### src/rtl/bus_arbiter_8_pkg.sv
// Shared definitions for the 8-source round-robin result-bus arbiter.
// Latency: none (types and constants only).
// Backpressure: n/a.
package bus_arbiter_8_pkg;

  localparam int NUM_SRC = 8;
  localparam int SEL_W   = 3;

  typedef enum logic {
    IDLE  = 1'b0,
    GRANT = 1'b1
  } state_t;

  // One-hot decode of a source index.
  function automatic logic [NUM_SRC-1:0] sel_onehot(input logic [SEL_W-1:0] sel);
    logic [NUM_SRC-1:0] oh;
    oh      = '0;
    oh[sel] = 1'b1;
    return oh;
  endfunction

endpackage

### src/rtl/bmux_8.sv
// 8:1 word mux selecting one of eight sources onto the result bus.
// Latency: combinational.
// Backpressure: none; pure select.
//
// Ports: A..H source words 0..7, s select, r selected word.
module bmux_8 #(
  parameter int WIDTH = 16
) (
  input  logic [WIDTH-1:0] A,
  input  logic [WIDTH-1:0] B,
  input  logic [WIDTH-1:0] C,
  input  logic [WIDTH-1:0] D,
  input  logic [WIDTH-1:0] E,
  input  logic [WIDTH-1:0] F,
  input  logic [WIDTH-1:0] G,
  input  logic [WIDTH-1:0] H,
  input  logic [2:0]       s,
  output logic [WIDTH-1:0] r
);

  always_comb begin
    case (s)
      3'd0:    r = A;
      3'd1:    r = B;
      3'd2:    r = C;
      3'd3:    r = D;
      3'd4:    r = E;
      3'd5:    r = F;
      3'd6:    r = G;
      default: r = H;
    endcase
  end

endmodule

### src/rtl/bus_arbiter_8_rr_pick.sv
// Round-robin picker: first set request after 'last', wrapping 7->0.
// Latency: combinational.
// Backpressure: none; 'any' reports whether a pick exists.
//
// Ports: req request vector, last previous winner, any some request set,
//        pick chosen index (equals last when nothing is requested).
module rr_pick_8
  import bus_arbiter_8_pkg::*;
(
  input  logic [NUM_SRC-1:0] req,
  input  logic [SEL_W-1:0]   last,
  output logic               any,
  output logic [SEL_W-1:0]   pick
);

  logic [SEL_W-1:0] idx;

  // Walk the scan order backwards so the nearest candidate after 'last'
  // is the final one written. k=8 lands on 'last' itself.
  always_comb begin
    any  = |req;
    pick = last;
    idx  = '0;
    for (int k = NUM_SRC; k >= 1; k--) begin
      idx = last + SEL_W'(k);
      if (req[idx]) pick = idx;
    end
  end

endmodule

### src/rtl/bus_arbiter_8.sv
// Round-robin arbiter sharing one result bus among 8 sources, with grant timeout.
// Latency: 1 cycle from req to out_valid when idle; back-to-back grants with no bubble.
// Backpressure: holds the grant while out_ready=0; aborts after TIMEOUT stalled cycles (0 = never).
//
// Ports: clk, reset (async, active-high); req[7:0]; A..H source words;
//        out_data/out_valid/out_ready result handshake; ack[7:0] transfer pulse;
//        grant_sel current mux select; timeout_err abort pulse.
module bus_arbiter_8
  import bus_arbiter_8_pkg::*;
#(
  parameter int WIDTH   = 16,
  parameter int TIMEOUT = 255
) (
  input  logic               clk,
  input  logic               reset,
  input  logic [NUM_SRC-1:0] req,
  input  logic [WIDTH-1:0]   A,
  input  logic [WIDTH-1:0]   B,
  input  logic [WIDTH-1:0]   C,
  input  logic [WIDTH-1:0]   D,
  input  logic [WIDTH-1:0]   E,
  input  logic [WIDTH-1:0]   F,
  input  logic [WIDTH-1:0]   G,
  input  logic [WIDTH-1:0]   H,
  output logic [WIDTH-1:0]   out_data,
  output logic               out_valid,
  input  logic               out_ready,
  output logic [NUM_SRC-1:0] ack,
  output logic [SEL_W-1:0]   grant_sel,
  output logic               timeout_err
);

  localparam logic [7:0] TO_LAST = 8'((TIMEOUT == 0) ? 0 : TIMEOUT - 1);
  localparam bit         TO_EN   = (TIMEOUT != 0);

  state_t             state, state_nxt;
  logic [SEL_W-1:0]   last, last_nxt;
  logic [SEL_W-1:0]   grant_sel_nxt;
  logic [7:0]         wait_cnt, wait_cnt_nxt;

  logic [NUM_SRC-1:0] sel_oh;
  logic               sel_req;
  logic [NUM_SRC-1:0] pick_req;
  logic [SEL_W-1:0]   pick_base;
  logic               pick_any;
  logic [SEL_W-1:0]   pick_idx;
  logic               xfer;
  logic               timeout_hit;

  assign sel_oh      = sel_onehot(grant_sel);
  assign sel_req     = req[grant_sel];
  assign timeout_hit = TO_EN && (wait_cnt == TO_LAST);

  // While granted, the next winner is scanned from the current grant with
  // the current grant masked out, so a transfer never re-picks itself.
  assign pick_req  = (state == GRANT) ? (req & ~sel_oh) : req;
  assign pick_base = (state == GRANT) ? grant_sel : last;

  rr_pick_8 u_pick (
    .req  (pick_req),
    .last (pick_base),
    .any  (pick_any),
    .pick (pick_idx)
  );

  bmux_8 #(.WIDTH(WIDTH)) u_mux (
    .A (A), .B (B), .C (C), .D (D),
    .E (E), .F (F), .G (G), .H (H),
    .s (grant_sel),
    .r (out_data)
  );

  // State register.
  always_ff @(posedge clk or posedge reset) begin
    if (reset) begin
      state     <= IDLE;
      last      <= SEL_W'(NUM_SRC - 1);
      grant_sel <= SEL_W'(NUM_SRC - 1);
      wait_cnt  <= '0;
    end else begin
      state     <= state_nxt;
      last      <= last_nxt;
      grant_sel <= grant_sel_nxt;
      wait_cnt  <= wait_cnt_nxt;
    end
  end

  // Next-state logic.
  always_comb begin
    state_nxt     = state;
    last_nxt      = last;
    grant_sel_nxt = grant_sel;
    wait_cnt_nxt  = wait_cnt;
    case (state)
      IDLE: begin
        if (pick_any) begin
          grant_sel_nxt = pick_idx;
          state_nxt     = GRANT;
          wait_cnt_nxt  = '0;
        end
      end
      GRANT: begin
        if (!sel_req) begin
          // Source withdrew its request: drop the grant without a transfer.
          last_nxt  = grant_sel;
          state_nxt = IDLE;
        end else if (xfer) begin
          last_nxt = grant_sel;
          if (pick_any) begin
            grant_sel_nxt = pick_idx;
            wait_cnt_nxt  = '0;
          end else begin
            state_nxt = IDLE;
          end
        end else begin
          wait_cnt_nxt = (wait_cnt == 8'hFF) ? wait_cnt : wait_cnt + 8'd1;
          if (timeout_hit) begin
            last_nxt  = grant_sel;
            state_nxt = IDLE;
          end
        end
      end
      default: state_nxt = IDLE;
    endcase
  end

  // Output decode. A transfer takes precedence over a timeout in the same
  // cycle because timeout_err requires out_ready=0.
  always_comb begin
    out_valid   = (state == GRANT) && sel_req;
    xfer        = out_valid && out_ready;
    ack         = xfer ? sel_oh : '0;
    timeout_err = out_valid && !out_ready && timeout_hit;
  end

endmodule
### config.mk
export PLATFORM = ihp-sg13g2
export DESIGN_NAME = bus_arbiter_8
export DESIGN_NICKNAME = d
export VERILOG_FILES = /design/src/rtl/bus_arbiter_8_pkg.sv /design/src/rtl/bmux_8.sv /design/src/rtl/bus_arbiter_8_rr_pick.sv /design/src/rtl/bus_arbiter_8.sv
export SDC_FILE = /design/constraint.sdc
export NUM_CORES = 1
export LEC_CHECK = 0
export CORE_ASPECT_RATIO = 2
export CORE_MARGIN = 20
export CORE_UTILIZATION = 53
export DETAILED_ROUTE_END_ITERATION = 16
export DONT_BUFFER_PORTS = 1
export PLACE_DENSITY = 0.68
export SYNTH_ARGS = -nofsm -noshare
export SYNTH_HDL_FRONTEND = slang
export SYNTH_SLANG_ARGS = --single-unit
export TNS_END_PERCENT = 1
### constraint.sdc
create_clock -name clk -period 3.6 [get_ports clk]
set_input_delay 0.18 -clock clk [delete_from_list [all_inputs] [get_ports clk]]
set_output_delay 0.18 -clock clk [all_outputs]
set_load 0.005 [all_outputs]
### ihp-sg13g2_excerpts/config.mk
# Excerpt of ihp-sg13g2/config.mk
# A value set with ?= is a default, which the design's own settings replace.
export DONT_USE_CELLS += \
sg13g2_lgcp_1 \
sg13g2_sighold \
sg13g2_slgcp_1 \
sg13g2_dfrbp_2
export IO_PLACER_V ?= Metal2
export IO_PLACER_H ?= Metal3
export MIN_ROUTING_LAYER    ?= Metal2
export MAX_ROUTING_LAYER    ?= Metal5
### ihp-sg13g2_excerpts/tech.lef
# Excerpt of ihp-sg13g2/lef/sg13g2_tech.lef
LAYER Metal1
  TYPE ROUTING ;
  DIRECTION HORIZONTAL ;
  PITCH 0.42 ;
  WIDTH 0.16 ;
END Metal1
LAYER Metal2
  TYPE ROUTING ;
  DIRECTION VERTICAL ;
  PITCH 0.48 ;
  WIDTH 0.20 ;
END Metal2
LAYER Metal3
  TYPE ROUTING ;
  DIRECTION HORIZONTAL ;
  PITCH 0.42 ;
  WIDTH 0.20 ;
END Metal3
LAYER Metal4
  TYPE ROUTING ;
  DIRECTION VERTICAL ;
  PITCH 0.48 ;
  WIDTH 0.20 ;
END Metal4
LAYER Metal5
  TYPE ROUTING ;
  DIRECTION HORIZONTAL ;
  PITCH 0.42 ;
  WIDTH 0.20 ;
END Metal5
# Excerpt of ihp-sg13g2/lef/sg13g2_stdcell.lef
SITE CoreSite
  CLASS CORE ;
  SIZE 0.48 BY 3.78 ;
END CoreSite
### ihp-sg13g2_excerpts/setRC.tcl
# Excerpt of ihp-sg13g2/setRC.tcl
# kohm/um and pF/um, for estimates until the routed wires are extracted.
set_layer_rc -layer Metal2 -resistance 2.53519E-03 -capacitance 1.69121E-04
set_layer_rc -layer Metal3 -resistance 1.54329E-03 -capacitance 1.82832E-04
set_layer_rc -layer Metal4 -resistance 6.31424E-04 -capacitance 1.66454E-04
set_layer_rc -layer Metal5 -resistance 6.84051E-04 -capacitance 8.57431E-05
set_wire_rc -signal -resistance 2.07259E-03 -capacitance 1.73072E-04
set_wire_rc -clock -resistance 2.48603E-03 -capacitance 1.44812E-04
### ihp-sg13g2_excerpts/cells.lib
/* Excerpt of the cell library that the flow read, with its values unchanged. It holds, for a
   selection of cell families, the type with the most total area after synthesis of the first run.
   It also covers part of the worst setup path after layout of the first run. Delay tables are given
   for some arcs of that path. Everything else is left out. */
/* ihp-sg13g2/lib/sg13g2_stdcell_typ_1p20V_25C.lib */
library (sg13g2_stdcell_typ_1p20V_25C) {
  delay_model : table_lookup;
  capacitive_load_unit (1,pf);
  leakage_power_unit : "1pW";
  time_unit : "1ns";
  voltage_unit : "1V";
  nom_temperature : 25;
  nom_voltage : 1.2;
  operating_conditions (sg13g2_stdcell_typ_1p20V_25C) {
    process : 1;
    temperature : 25;
    voltage : 1.2;
  }
  lu_table_template (TIMING_DELAY_7x7ds1) {
    variable_1 : input_net_transition;
    variable_2 : total_output_net_capacitance;
  }
  cell (sg13g2_a221oi_1) {
    area : 14.5152;
    cell_leakage_power : 157.856;
    pin (Y) {
      direction : "output";
      function : "!((A1*A2)+(B1*B2)+C1)";
    }
    pin (A1) {
      direction : "input";
      capacitance : 0.00296655;
    }
    pin (A2) {
      direction : "input";
      capacitance : 0.00300247;
    }
    pin (B1) {
      direction : "input";
      capacitance : 0.00292453;
    }
    pin (B2) {
      direction : "input";
      capacitance : 0.00302059;
    }
    pin (C1) {
      direction : "input";
      capacitance : 0.0028559;
    }
  }
  cell (sg13g2_and2_1) {
    area : 9.072;
    pin (X) {
      direction : "output";
      function : "(A*B)";
      timing () {
        related_pin : "B";
        timing_sense : positive_unate;
        timing_type : combinational;
        cell_fall (TIMING_DELAY_7x7ds1) {
          index_1 ("0.0186, 0.0966, 0.174, 0.3294, 0.6408, 1.263, 2.5074");
          index_2 ("0.001, 0.0234, 0.039, 0.0648, 0.108, 0.18, 0.3");
          values ( \
            "0.0614448, 0.117965, 0.153018, 0.210706, 0.306659, 0.466508, 0.732921", \
            "0.0973659, 0.155017, 0.190214, 0.247848, 0.344, 0.503835, 0.770086", \
            "0.120862, 0.179861, 0.215178, 0.272913, 0.36892, 0.528953, 0.795142", \
            "0.154212, 0.216689, 0.252002, 0.309939, 0.406068, 0.566132, 0.832455", \
            "0.199945, 0.269128, 0.304506, 0.362277, 0.458214, 0.618285, 0.88465", \
            "0.256306, 0.336777, 0.373573, 0.431159, 0.526749, 0.68673, 0.952606", \
            "0.325908, 0.424188, 0.463893, 0.524454, 0.62005, 0.77953, 1.04597" \
          );
        }
      }
    }
    pin (A) {
      direction : "input";
      capacitance : 0.00254256;
    }
    pin (B) {
      direction : "input";
      capacitance : 0.00253612;
    }
  }
  cell (sg13g2_buf_1) {
    area : 7.2576;
    pin (X) {
      direction : "output";
      function : "A";
      timing () {
        related_pin : "A";
        timing_sense : positive_unate;
        timing_type : combinational;
        cell_fall (TIMING_DELAY_7x7ds1) {
          index_1 ("0.0186, 0.0966, 0.174, 0.3294, 0.6408, 1.263, 2.5074");
          index_2 ("0.001, 0.0234, 0.039, 0.0648, 0.108, 0.18, 0.3");
          values ( \
            "0.0526983, 0.107891, 0.142774, 0.200168, 0.296146, 0.455843, 0.722237", \
            "0.0854813, 0.142136, 0.177085, 0.234525, 0.330515, 0.491617, 0.756459", \
            "0.105421, 0.163464, 0.198522, 0.256115, 0.352066, 0.511884, 0.778005", \
            "0.132725, 0.194589, 0.229552, 0.287209, 0.383192, 0.54323, 0.809102", \
            "0.16867, 0.237272, 0.27227, 0.32979, 0.425438, 0.585066, 0.851331", \
            "0.212305, 0.292907, 0.329177, 0.387075, 0.482603, 0.641712, 0.908017", \
            "0.262584, 0.362418, 0.402889, 0.463657, 0.559591, 0.719389, 0.985341" \
          );
        }
      }
    }
    pin (A) {
      direction : "input";
      capacitance : 0.00226339;
    }
  }
  cell (sg13g2_dfrbpq_1) {
    area : 48.9888;
    cell_leakage_power : 510.516;
    pin (Q) {
      direction : "output";
      function : "IQ";
    }
    pin (CLK) {
      direction : "input";
      capacitance : 0.00276968;
    }
    pin (D) {
      direction : "input";
      capacitance : 0.00141962;
    }
    pin (RESET_B) {
      direction : "input";
      capacitance : 0.00508666;
    }
    ff (IQ,IQN) {
      clear : "RESET_B'";
      clocked_on : "CLK";
      next_state : "D";
    }
  }
  cell (sg13g2_mux2_1) {
    area : 18.144;
    cell_leakage_power : 246.339;
    pin (X) {
      direction : "output";
      function : "(!S*A0)+(S*A1)";
    }
    pin (A0) {
      direction : "input";
      capacitance : 0.00278055;
    }
    pin (A1) {
      direction : "input";
      capacitance : 0.00288461;
    }
    pin (S) {
      direction : "input";
      capacitance : 0.00505031;
    }
  }
  cell (sg13g2_nand2_1) {
    area : 7.2576;
    pin (Y) {
      direction : "output";
      function : "!(A*B)";
      timing () {
        related_pin : "B";
        timing_sense : negative_unate;
        timing_type : combinational;
        cell_fall (TIMING_DELAY_7x7ds1) {
          index_1 ("0.0186, 0.0966, 0.174, 0.3294, 0.6408, 1.263, 2.5074");
          index_2 ("0.001, 0.0234, 0.039, 0.0648, 0.108, 0.18, 0.3");
          values ( \
            "0.0350609, 0.128175, 0.191859, 0.297118, 0.473446, 0.766725, 1.25585", \
            "0.0596944, 0.16506, 0.229528, 0.335047, 0.5114, 0.805367, 1.2942", \
            "0.0739712, 0.196359, 0.264002, 0.370969, 0.547623, 0.84148, 1.33094", \
            "0.0923331, 0.247586, 0.323694, 0.43819, 0.618674, 0.913244, 1.40263", \
            "0.116725, 0.327295, 0.421046, 0.55329, 0.750662, 1.05624, 1.54838", \
            "0.151386, 0.445147, 0.56843, 0.735453, 0.970356, 1.31214, 1.83084", \
            "0.202186, 0.606791, 0.781096, 1.00635, 1.30755, 1.72415, 2.31785" \
          );
        }
      }
    }
    pin (A) {
      direction : "input";
      capacitance : 0.00288593;
    }
    pin (B) {
      direction : "input";
      capacitance : 0.00297812;
    }
  }
  cell (sg13g2_o21ai_1) {
    area : 9.072;
    cell_leakage_power : 126.64;
    pin (Y) {
      direction : "output";
      function : "!((A1+A2)*B1)";
    }
    pin (A1) {
      direction : "input";
      capacitance : 0.00337155;
    }
    pin (A2) {
      direction : "input";
      capacitance : 0.0033406;
    }
    pin (B1) {
      direction : "input";
      capacitance : 0.00320963;
    }
  }
}
# [Use of the excerpt's cells after synthesis of the first run]
[synth_cells_by_type] cell_type="dfrbpq_1" n=15 area_um2=734.8
[synth_cells_by_type] cell_type="mux2_1" n=38 area_um2=689.5
[synth_cells_by_type] cell_type="o21ai_1" n=41 area_um2=372.0
[synth_cells_by_type] cell_type="a221oi_1" n=21 area_um2=304.8
[synth_cells_by_type] cell_type="nand2_1" n=30 area_um2=217.7
[synth_cells_by_type] cell_type="and2_1" n=14 area_um2=127.0
[synth_cells_by_type] cell_type="buf_1" n=16 area_um2=116.1
[synth_cells_by_type] cell_type="other types (25)" n=191 area_um2=2468.6
[synth_cells_by_type] cell_type="all cells" n=366 area_um2=5030.6

# [Slew, load and delay along the final worst setup path of the first run]
# Loads are pin plus wire capacitance. Wire resistance can move a delay away from a plain table lookup.
[layout_launch] path_type="flip-flop to flip-flop" launch_clk_at_ns=0.1774
[layout_arcs] cell_type="dfrbpq_1" arc="CLK->Q" edges="rise->rise" input_wire_delay_ns=0.0000 in_slew_ns=0.0326 output_load_pF=0.0287 arc_delay_ns=0.2431
[layout_arcs] cell_type="buf_1" arc="A->X" edges="rise->rise" input_wire_delay_ns=0.0001 in_slew_ns=0.1222 output_load_pF=0.0353 arc_delay_ns=0.1892
[layout_arcs] cell_type="mux2_2" arc="S->X" edges="rise->fall" input_wire_delay_ns=0.0006 in_slew_ns=0.1496 output_load_pF=0.0336 arc_delay_ns=0.2635
[layout_arcs] cell_type="buf_1" arc="A->X" edges="fall->fall" input_wire_delay_ns=0.0002 in_slew_ns=0.0851 output_load_pF=0.0332 arc_delay_ns=0.1588
[layout_arcs] cell_type="buf_1" arc="A->X" edges="fall->fall" input_wire_delay_ns=0.0003 in_slew_ns=0.1084 output_load_pF=0.0362 arc_delay_ns=0.1738
[layout_arcs] cell_type="mux4_1" arc="S0->X" edges="fall->rise" input_wire_delay_ns=0.0002 in_slew_ns=0.1178 output_load_pF=0.0192 arc_delay_ns=0.2856
[layout_arcs] cell_type="nand2_1" arc="B->Y" edges="rise->fall" input_wire_delay_ns=0.0003 in_slew_ns=0.0990 output_load_pF=0.0081 arc_delay_ns=0.0937
[layout_arcs] cell_type="and2_1" arc="B->X" edges="fall->fall" input_wire_delay_ns=0.0000 in_slew_ns=0.0958 output_load_pF=0.0036 arc_delay_ns=0.1036
[layout_arcs] cell_type="a221oi_1" arc="B1->Y" edges="fall->rise" input_wire_delay_ns=0.0000 in_slew_ns=0.0242 output_load_pF=0.0084 arc_delay_ns=0.1639
[layout_arcs] cell_type="o21ai_1" arc="A1->Y" edges="rise->fall" input_wire_delay_ns=0.0001 in_slew_ns=0.1685 output_load_pF=0.0069 arc_delay_ns=0.1192
[layout_arcs] cell_type="xnor2_1" arc="B->Y" edges="fall->fall" input_wire_delay_ns=0.0001 in_slew_ns=0.0733 output_load_pF=0.0059 arc_delay_ns=0.1146
[layout_arcs] cell_type="o21ai_1" arc="A2->Y" edges="fall->rise" input_wire_delay_ns=0.0001 in_slew_ns=0.0677 output_load_pF=0.0016 arc_delay_ns=0.0812
[layout_capture] arrival_time_ns=2.1696 required_time_ns=3.6536 path_slack_ns=1.4840

==> results of run 1 <==
## tightest hold or removal path, cell delays in order
cell and delay [ns]:
inv_1 0.06, nand3_1 0.05, o21ai_1 0.06
## how the worst min path moves through the flow
stage / startpoint / to / slack, ns
3_3_place_gp: last[1] / last[1] / 0.27
2_1_floorplan: last[1] / last[1] / 0.26
5_1_grt: out_ready / wait_cnt[1] / 0.21
3_5_place_dp: last[1] / last[1] / 0.28
4_1_cts: out_ready / wait_cnt[1] / 0.20
6_report: out_ready / wait_cnt[1] / 0.20
## routing by layer
layer	up-vias	part of all wire (%)	global-route usage, %
Metal5	-	0.12	0
Metal4	2	6.6	0.613
Metal3	149	41	13.5
Metal2	1361	52	27.1
Metal1	1389	-	-
## through the flow
step           utilization, %  instance area [um2]
2_1_floorplan               -                 5030
3_3_place_gp             52.6                 4780
3_5_place_dp             52.6                 4780
4_1_cts                  53.5                 4860
5_1_grt                  53.5                 4860
6_report                 53.5                 4860
## synthesized netlist by cell type (5+ instances only)
| cell | count | area share, % |
|---|---|---|
| a21o_1 | 7 | 1.8 |
| a21oi_1 | 20 | 3.6 |
| a221oi_1 | 21 | 6.1 |
| a22oi_1 | 20 | 4.3 |
| and2_1 | 14 | 2.5 |
| buf_1 | 16 | 2.3 |
| buf_2 | 5 | 0.90 |
| buf_4 | 5 | 1.4 |
| buf_8 | 10 | 4.7 |
| dfrbpq_1 | 15 | 15 |
| inv_1 | 14 | 1.5 |
| mux2_1 | 38 | 14 |
| mux4_1 | 17 | 13 |
| nand2_1 | 30 | 4.3 |
| nand2b_1 | 11 | 2.0 |
| nand3_1 | 12 | 2.2 |
| nor2_1 | 30 | 4.3 |
| nor2b_1 | 6 | 1.1 |
| o21ai_1 | 41 | 7.4 |
| or2_1 | 7 | 1.3 |
## sequential cells by signal (all words and copies together), names as in the netlist
signal	count
state	1
grant_sel	3
wait_cnt	8
last	3
## area by class of cell
class / count / area (um2)
clock buffer: 5 / 72.6
timing repair buffer: 30 / 218
sequential: 15 / 735
multi-input combinational: 301 / 3750
clock inverter: 1 / 5.44
fill: 554 / 4220
inverter: 14 / 76.2
## cells by family (layout without fill, tap and decap cells)
logic type	Yosys count	count (layout)	share of synthesized area (%)
xor+xnor	4	4	1.15
flops	15	15	14.6
simple gates	128	128	21.8
buf+inv	50	50	10.9
mux	59	59	28.2
compound gates	110	110	23.4
## cells in the final DEF, fill, tap and decap left out, types with 11 or more instances in the layout
cell type	Yosys	routed
o21ai_1	41	41
mux2_1	38	38
nand2_1	30	30
nor2_1	30	30
buf_1	16	30
a221oi_1	21	21
a21oi_1	20	20
a22oi_1	20	20
mux4_1	17	17
inv_1	14	15
dfrbpq_1	15	15
and2_1	14	14
nand3_1	12	12
nand2b_1	11	11
==> results_dict.tcl, run 1 <==
set metrics [dict create \
    status "completed" \
    cts_buffer_depth 2 \
    routedWlPerCell_um 38.1 \
    drcViolationCount 0 \
    drv_cap 0 \
    clockRootBuffer "buf_4" \
    required_ns 3.65 \
    gp_congestion 0.669 \
    cp_top_family "multiplexers" \
    grt_start_max_net_pins 10 \
    critPathLaunch "state" \
    holdBufCountCts 0 \
    max_stage_delay_ns 0.29 \
    start_util_pct 55.4 \
    endpoint "grant_sel[0]" \
    hold_viol 0 \
    syn_area_per_cell_um2 13.7 \
    dr_wl_metal4_um 913 \
    grt_pass1_wl_mm 20.5 \
    first_global_vias 2818 \
    pre_cts_ws_ns 1.52 \
    tap_cells 0 \
    antenna_found_initial 0 \
    whs_path_depth 3 \
    cp.arrival_ns 2.17 \
    r2r_setup_slack_ns 1.48 \
    slew_headroom_pct 86.2 \
    place_hpwl_mm 12.1 \
    area_growth_pct -3.46 \
    dr_total_vias 2901 \
    fin_nets 506 \
    clock_skew_ns 0.00596 \
    h-tree-depth 2 \
    hp-class "input pin to flop" \
    startpoint_type "flop" \
    cp_common_cell "buf_1" \
    cts_setup_buffers 0 \
    fin_crit_sh_pct 58.8 \
    crit_type "flop to flop" \
    synth.cell_area_um2 5030 \
    tns_ns 0 \
    timing.fmax_mhz 473 \
    rsz0062_at_grt "false" \
    end_kind "flop" \
    tightest_slew_ns 0.347 \
    cts_tree "built" \
    viasPerCell 7.93 \
    synthFlopType "dfrbpq_1" \
    die_area_um2 19400 \
    r2r-start "state" \
    cp.buffers_inverters 3 \
    synth.distinct_cells 32 \
    track_usage_pct 9.79 \
    port_buffers 0 \
    drt_iter0_drc 229 \
    numCtsBuffers 5 \
    fanout_violations 0 \
    ys_warn_count 1 \
    clock_sinks 15 \
    fp.dieH_um 178 \
    fin_cells 366 \
    hold_ws_ns 0.198 \
    wl_metal2_mm 7.30 \
    cp_slowest_cell "mux4_1" \
    clk_latency_ns 0.18 \
    timing.rr.end "grant_sel[0]" \
    place_inst 360 \
    slew_violations 0 \
    syn_nets 505 \
    drive_gt1_share_pct 3.28 \
    cp_num_cells 11 \
    netlist_instances 366 \
    io-pin-count 168 \
    cts.repair.resized 0 \
    setup_ws_ns 1.48 \
    worstPathCellList "buf_1 > mux2_2 > buf_1 > buf_1 > mux4_1 > nand2_1 > and2_1 > a221oi_1 > o21ai_1 > xnor2_1 > o21ai_1" \
    clk_pin_slew_ns 0.04 \
    std_cell_rows 35 \
    coreArea_um2 9080 \
    yosysSeqAreaShare_pct 14.6 \
    routed_wl_mm 13.9 \
    final-setup-viol-count 0 \
    diodes 0 \
    die_w_um 109 \
    ant_nets 0 \
    dr.pass1.iters 7 \
    period_needed_ns 2.12 \
    synth_seq_cells 15 \
    crit_fanout 8 \
    grt_overflow 0 \
    ff2ff_path_depth 11 \
    route.metal3.wl_mm 5.71 \
]
Power of run 1 is not shown: default switching activity piles up to over one toggle a cycle in this logic, so the estimate is an artifact.
==> inputs of run 2 (changes only) <==
--- a/config.mk
+++ b/config.mk
@@ -5,7 +5,7 @@
 export SDC_FILE = /design/constraint.sdc
 export NUM_CORES = 1
 export LEC_CHECK = 0
-export CORE_ASPECT_RATIO = 2
+export ABC_AREA = 1
 export CORE_MARGIN = 20
 export CORE_UTILIZATION = 53
 export DETAILED_ROUTE_END_ITERATION = 16
==> constraint.sdc (replaced) <==
create_clock -name clk -period 2 [get_ports clk]
set_input_delay 0.1 -clock clk [delete_from_list [all_inputs] [get_ports clk]]
set_output_delay 0.1 -clock clk [all_outputs]
set_load 0.005 [all_outputs]
==> run 2 against run 1 <==
Register-to-register slack got worse by 1.2 ns; sequential cell count unchanged; die area decreased by 16%; cell area shrank 15%; global-route usage up 0.39 points; setup slack worse by 1.2 ns; worst hold slack lost 0.11 ns; first-iteration DRC count up 37%; via count increased by 0.41%; area after synthesis down 19%; sequential share of layout area increased by 2.8 points; clock-buffer cell count is the same.
==> results_dict.tcl, run 2 <==
set metrics [dict create \
    rsz0062_at_grt "false" \
    yosysSeqAreaShare_pct 18.1 \
    start_util_pct 56.0 \
    ys_warn_count 1 \
    reg_top3 "wait_cnt (8), grant_sel (3), last (3)" \
    synthTopCellsByArea "a22oi_1, dfrbpq_1, nand2_1, nand3_1, nor2_1" \
    dr.pass1.iters 4 \
    netlist_instances 379 \
    gp_congestion 0.606 \
    synth_xor_area_share_pct 1.43 \
    routed_wl_mm 13.1 \
    h-tree-depth 2 \
    status "completed" \
    dr_wl_metal4_mm 1.02 \
    largest_reg_flops 8 \
    cp.arrival_ns 1.77 \
    route.metal3.wl_mm 6.44 \
    synth.cell_area_um2 4070 \
    end_kind "flop" \
    place_area_um2 4030 \
    syn_area_per_cell_um2 10.7 \
    clock_sinks 15 \
    grt_overflow 0 \
    cp_common_cell "nand2_2" \
    crit_fanout 6 \
    grt_pass1_wl_mm 18.5 \
    port_buffers 0 \
    cts_tree "built" \
    drv_cap 0 \
    wl_metal2_mm 5.61 \
    layout_common_cells "nand2_1, a22oi_1, nand3_1, inv_1, nor2_1" \
    largest_register "wait_cnt" \
    mostFrequentLayoutCell "nand2_1" \
    fin_cells 395 \
    synth.distinct_cells 27 \
    clk_latency_ns 0.18 \
    holdBufCountCts 0 \
    hp-class "input pin to flop" \
    fp.dieH_um 128 \
    fin_crit_sh_pct 85.3 \
    muxShareOfSynthArea_pct 0 \
    antenna_found_initial 0 \
    coreArea_um2 7260 \
    slew_headroom_pct 88.9 \
    area_growth_pct 1.03 \
    viasPerCell 7.37 \
    drive_gt1_share_pct 10.1 \
    fin_util_pct 56.5 \
    tap_cells 0 \
    synth_top_area_share_pct 18.2 \
    tns_ns 0 \
    clock_skew_ns 0.00217 \
    first_global_vias 2666 \
    die_area_um2 16300 \
    place_hpwl_mm 11.6 \
    final_area_um2 4110 \
    timing.fmax_mhz 586 \
    clockRootBuffer "buf_4" \
    drcViolationCount 0 \
    highest-signal-layer "Metal5" \
    synthSimpleGateAreaFrac_pct 44.7 \
    period_needed_ns 1.71 \
    max_stage_delay_ns 0.27 \
    synth_comb_area_leader "simple AND/OR/NAND/NOR gates" \
    numCtsBuffers 5 \
    dr_total_vias 2913 \
    startpoint_type "flop" \
    synthFlopType "dfrbpq_1" \
    synth_seq_cells 15 \
    final-setup-viol-count 0 \
    cts.repair.resized 0 \
    synth_top_area_cell "a22oi_1" \
    clk_pin_slew_ns 0.04 \
    die_w_um 128 \
    grt_start_max_net_pins 9 \
    fin_nets 535 \
    hold_viol 0 \
    fanout_violations 0 \
    cp_slowest_cell "dfrbpq_1" \
    ant_nets 0 \
    synth.most_common_cell "nand2_1" \
    worstPathCellList "nand2_2 > inv_1 > a22oi_1 > nand3_1 > nand2_2 > nor2_2 > nand2_2 > nand2_1 > nor2_2 > a21o_1 > a21oi_1 > o21ai_1" \
    tightest_slew_ns 0.278 \
    diodes 0 \
    routedWlPerCell_um 33.1 \
    synth_common_cells "nand2_1, a22oi_1, nand3_1" \
    cts_buffer_depth 2 \
    place_inst 389 \
    syn_nets 518 \
    fillCellCount 464 \
    slew_violations 0 \
    drt_iter0_drc 313 \
    multi_input_area_um2 2890 \
    synth-compound-area-share_pct 24.9 \
    track_usage_pct 10.2 \
    required_ns 2.06 \
    cts_setup_buffers 0 \
    crit_type "flop to flop" \
    std_cell_rows 22 \
    io-pin-count 168 \
    register_area_um2 735 \
]
[run 2: critical path, delay by kind of cell, from the launching register on]
kind / cells / cell delay, ns
AO/OA/AOI/OAI: 4 / 0.52
buffers and inverters: 1 / 0.12
flip-flops: 1 / 0.27
AND/OR/NAND/NOR: 7 / 0.67
[run 2: layout make-up]
type,count,share of cell area (%)
clock inverter,1,0.133
multi-input combinational,311,70.3
inverter,38,5.48
sequential,15,17.9
clock buffer,5,1.77
timing repair buffer,25,4.42
[run 2: cell families (layout without fill, tap and decap cells)]
logic type	after synthesis	in the layout
flip-flops	15	15
buffers and inverters	53	69
XOR/XNOR	4	4
AND/OR/NAND/NOR	210	210
AO/OA/AOI/OAI	97	97
[run 2: per-stage QoR]
step | setup WS [ns] | hold WS, ns
after CTS | 0.320 | 0.0934
after detailed placement | 0.332 | 0.251
after global routing | 0.145 | 0.121
final | 0.294 | 0.0909
after floorplan | 0.559 | 0.231
after global placement | 0.332 | 0.251
[run 2: routing by layer]
| metal | up-vias | global-route usage [%] |
|---|---|---|
| Metal1 | 1390 | - |
| Metal2 | 1352 | 23.7 |
| Metal3 | 167 | 16.9 |
| Metal4 | 4 | 0.997 |
| Metal5 | - | 0 |
[run 2: final timing paths]
kind / slack (ns) / cells past startpoint / to / startpoint
max in group asynchronous: 1.46 / 2 / wait_cnt[1] / reset
max reg2reg: 0.29 / 12 / wait_cnt[3] / grant_sel[0]
min in group asynchronous: 0.24 / 1 / last[0] / reset
min: 0.09 / 3 / state / out_ready
min reg2reg: 0.30 / 2 / last[2] / last[2]
max: 0.29 / 12 / wait_cnt[3] / grant_sel[0]
Power of run 2 is left out for the same reason.
==> inputs of run 3 (changes only) <==
--- a/config.mk
+++ b/config.mk
@@ -6,12 +6,16 @@
 export NUM_CORES = 1
 export LEC_CHECK = 0
 export ABC_AREA = 1
+export CELL_PAD_IN_SITES_DETAIL_PLACEMENT = 2
+export CELL_PAD_IN_SITES_GLOBAL_PLACEMENT = 2
+export CORE_ASPECT_RATIO = 2
 export CORE_MARGIN = 20
-export CORE_UTILIZATION = 53
+export CORE_UTILIZATION = 34
 export DETAILED_ROUTE_END_ITERATION = 16
 export DONT_BUFFER_PORTS = 1
-export PLACE_DENSITY = 0.68
+export PLACE_DENSITY_LB_ADDON = 0.1
 export SYNTH_ARGS = -nofsm -noshare
 export SYNTH_HDL_FRONTEND = slang
+export SYNTH_HIERARCHICAL = 1
 export SYNTH_SLANG_ARGS = --single-unit
 export TNS_END_PERCENT = 1
==> run 3 against run 2 <==
Fmax shrank 6.9%; clock-buffer cell count unchanged; cell count increased by 49%; global-route usage fell by 0.72 points; via count increased by 20%; setup slack lost 0.13 ns; critical path type unchanged; critical endpoint is now grant_sel[1]; largest cell class unchanged.
==> results_dict.tcl, run 3 <==
set metrics [dict create \
    cp_slowest_cell "dfrbpq_1" \
    yosysSeqAreaShare_pct 13.1 \
    drcViolationCount 0 \
    fin_crit_sh_pct 91.6 \
    die_area_um2 29000 \
    crit_fanout 8 \
    h-tree-depth 2 \
    cp.arrival_ns 1.84 \
    routed_wl_mm 20.3 \
    synthFlopType "dfrbpq_1" \
    grt_overflow 0 \
    hp-class "input pin to flop" \
    track_usage_pct 9.46 \
    die_w_um 131 \
    netlist_instances 564 \
    largest_register "wait_cnt" \
    dr.pass1.iters 4 \
    first_global_vias 3586 \
    end_kind "flop" \
    cp_top_family "simple AND/OR/NAND/NOR gates" \
    final-setup-viol-count 0 \
    antenna_found_initial 0 \
    grt_pass1_wl_mm 29.2 \
    clock_skew_ns 0.00211 \
    synthTopCellsByArea "nand2_1, nand3_1, dfrbpq_1, nor2_1, nor2_2" \
    viasPerCell 5.92 \
    ant_nets 0 \
    required_ns 2.01 \
    synth_top_area_share_pct 29.4 \
    clk_pin_slew_ns 0.03 \
    fanout_violations 0 \
    ys_warn_count 5 \
    crit_type "flop to flop" \
    cp_common_cell "nand2_1" \
    syn_nets 703 \
    drv_cap 0 \
    cp.buffers_inverters 0 \
    coreArea_um2 16000 \
    reg_top3 "wait_cnt (8), grant_sel (3), last (3)" \
    slew_violations 0 \
    rsz0062_at_grt "false" \
    synth_common_cells "nand2_1, nand3_1, nor2_1" \
    synth_seq_cells 15 \
    synth.cell_area_um2 5600 \
    fin_nets 729 \
    period_needed_ns 1.83 \
    hold_viol 0 \
    std_cell_rows 47 \
    slew_headroom_pct 87.4 \
    synth_top_area_cell "nand2_1" \
    port_buffers 0 \
    layout_common_cells "nand2_1, nand3_1, nor2_1, buf_1, inv_1" \
    cts_tree "built" \
    cts_buffer_depth 2 \
    io-pin-count 168 \
    fp.dieH_um 222 \
    area_growth_pct -1.55 \
    timing.fmax_mhz 546 \
    syn_area_per_cell_um2 9.94 \
    start_util_pct 35.0 \
    fillCellCount 1307 \
    clock_sinks 15 \
    drive_gt1_share_pct 12.1 \
    clockRootBuffer "buf_8" \
    gp_congestion 0.654 \
    drt_iter0_drc 189 \
    tightest_slew_ns 0.317 \
    dr_total_vias 3488 \
    status "completed" \
    mostFrequentLayoutCell "nand2_1" \
    synth.most_common_cell "nand2_1" \
    max_stage_delay_ns 0.31 \
    tap_cells 0 \
    synth.distinct_cells 31 \
    numCtsBuffers 5 \
    grt_start_max_net_pins 9 \
    place_hpwl_mm 17.9 \
    largest_reg_flops 8 \
    holdBufCountCts 0 \
    worstPathCellList "nand2_2 > nor2_2 > a21oi_1 > nand2_1 > nand2_1 > nand2_1 > and2_1 > nor2_2 > nor2_2 > nor2_1 > nor2_2 > nand2_2 > nand2_2 > nand2_1 > nand2_1 > nand2_1 > a21oi_1" \
    diodes 0 \
    tns_ns 0 \
    clk_latency_ns 0.14 \
    startpoint_type "flop" \
    routedWlPerCell_um 34.4 \
]
-- run 3: changes by cell type after synthesis, sizes merged, moves of 7 or more --
cell   before  now
inv        38   31
nand4      20    1
buf        15   26
nor2       42   84
nor3        0    8
a21oi       8   19
a22oi      68    1
nand2      93  248
nand3      38   90
-- run 3: final cells by class --
type                       count  area (um2)  share of cell area (%)
clock buffer                   5         118                    2.14
clock inverter                 1        5.44                  0.0987
inverter                      31         200                    3.62
multi-input combinational    492        4110                    74.5
sequential                    15         735                    13.3
timing repair buffer          45         350                    6.35
-- run 3: worst register-to-register path: stages (launching register included) --
cell and delay [ns]:
dfrbpq_1 0.31, nand2_2 0.15, nor2_2 0.11, a21oi_1 0.17, nand2_1 0.08, nand2_1 0.09, nand2_1 0.05, and2_1 0.12
nor2_2 0.06, nor2_2 0.12, nor2_1 0.08, nor2_2 0.07, nand2_2 0.05, nand2_2 0.04, nand2_1 0.05, nand2_1 0.04
nand2_1 0.05, a21oi_1 0.07
-- run 3: logic make-up (layout without fill, tap and decap cells) --
kind of cell	count (synthesis)	after routing	share of synthesized area [%]
simple gates	454	454	66.4
buf+inv	57	82	13.6
compound gates	34	34	5.83
flops	15	15	13.1
xor+xnor	4	4	1.04
-- run 3: metal layers --
| metal | vias to the layer above | track usage, % | wire length, um |
|---|---|---|---|
| Metal1 | 1861 | - | - |
| Metal2 | 1590 | 26.6 | 11700 |
| Metal3 | 37 | 13.1 | 8360 |
| Metal5 | - | 0 | 0 |
| Metal4 | 0 | 0 | 199 |
-- run 3: metrics by stage --
stage | hold WS, ns | setup WS (ns) | instances | utilization, % | instance area (um2)
6_report | 0.149 | 0.168 | 589 | 34.4 | 5520
5_1_grt | 0.169 | 0.00428 | 589 | 34.4 | 5520
4_1_cts | 0.150 | 0.0449 | 588 | 34.3 | 5490
3_5_place_dp | 0.289 | 0.0537 | 582 | 33.5 | 5370
3_3_place_gp | 0.287 | 0.174 | 582 | 33.5 | 5370
2_1_floorplan | 0.256 | 0.395 | 564 | - | 5600
-- run 3: repair_timing --
item	CTS	global route
resized for setup	0	5
setup buffers	0	1
endpoints found under the setup margin	0	10
-- run 3: final timing paths --
path | start | end | slack, ns | cells past startpoint
setup / recovery | grant_sel[2] | grant_sel[1] | 0.17 | 17
hold / removal | out_ready | wait_cnt[3] | 0.15 | 3
setup reg to reg | grant_sel[2] | grant_sel[1] | 0.17 | 17
hold reg to reg | wait_cnt[3] | wait_cnt[3] | 0.29 | 2
max in group asynchronous | reset | state | 1.38 | 2
min in group asynchronous | reset | wait_cnt[0] | 0.31 | 1
Power of run 3 is left out for the same reason.
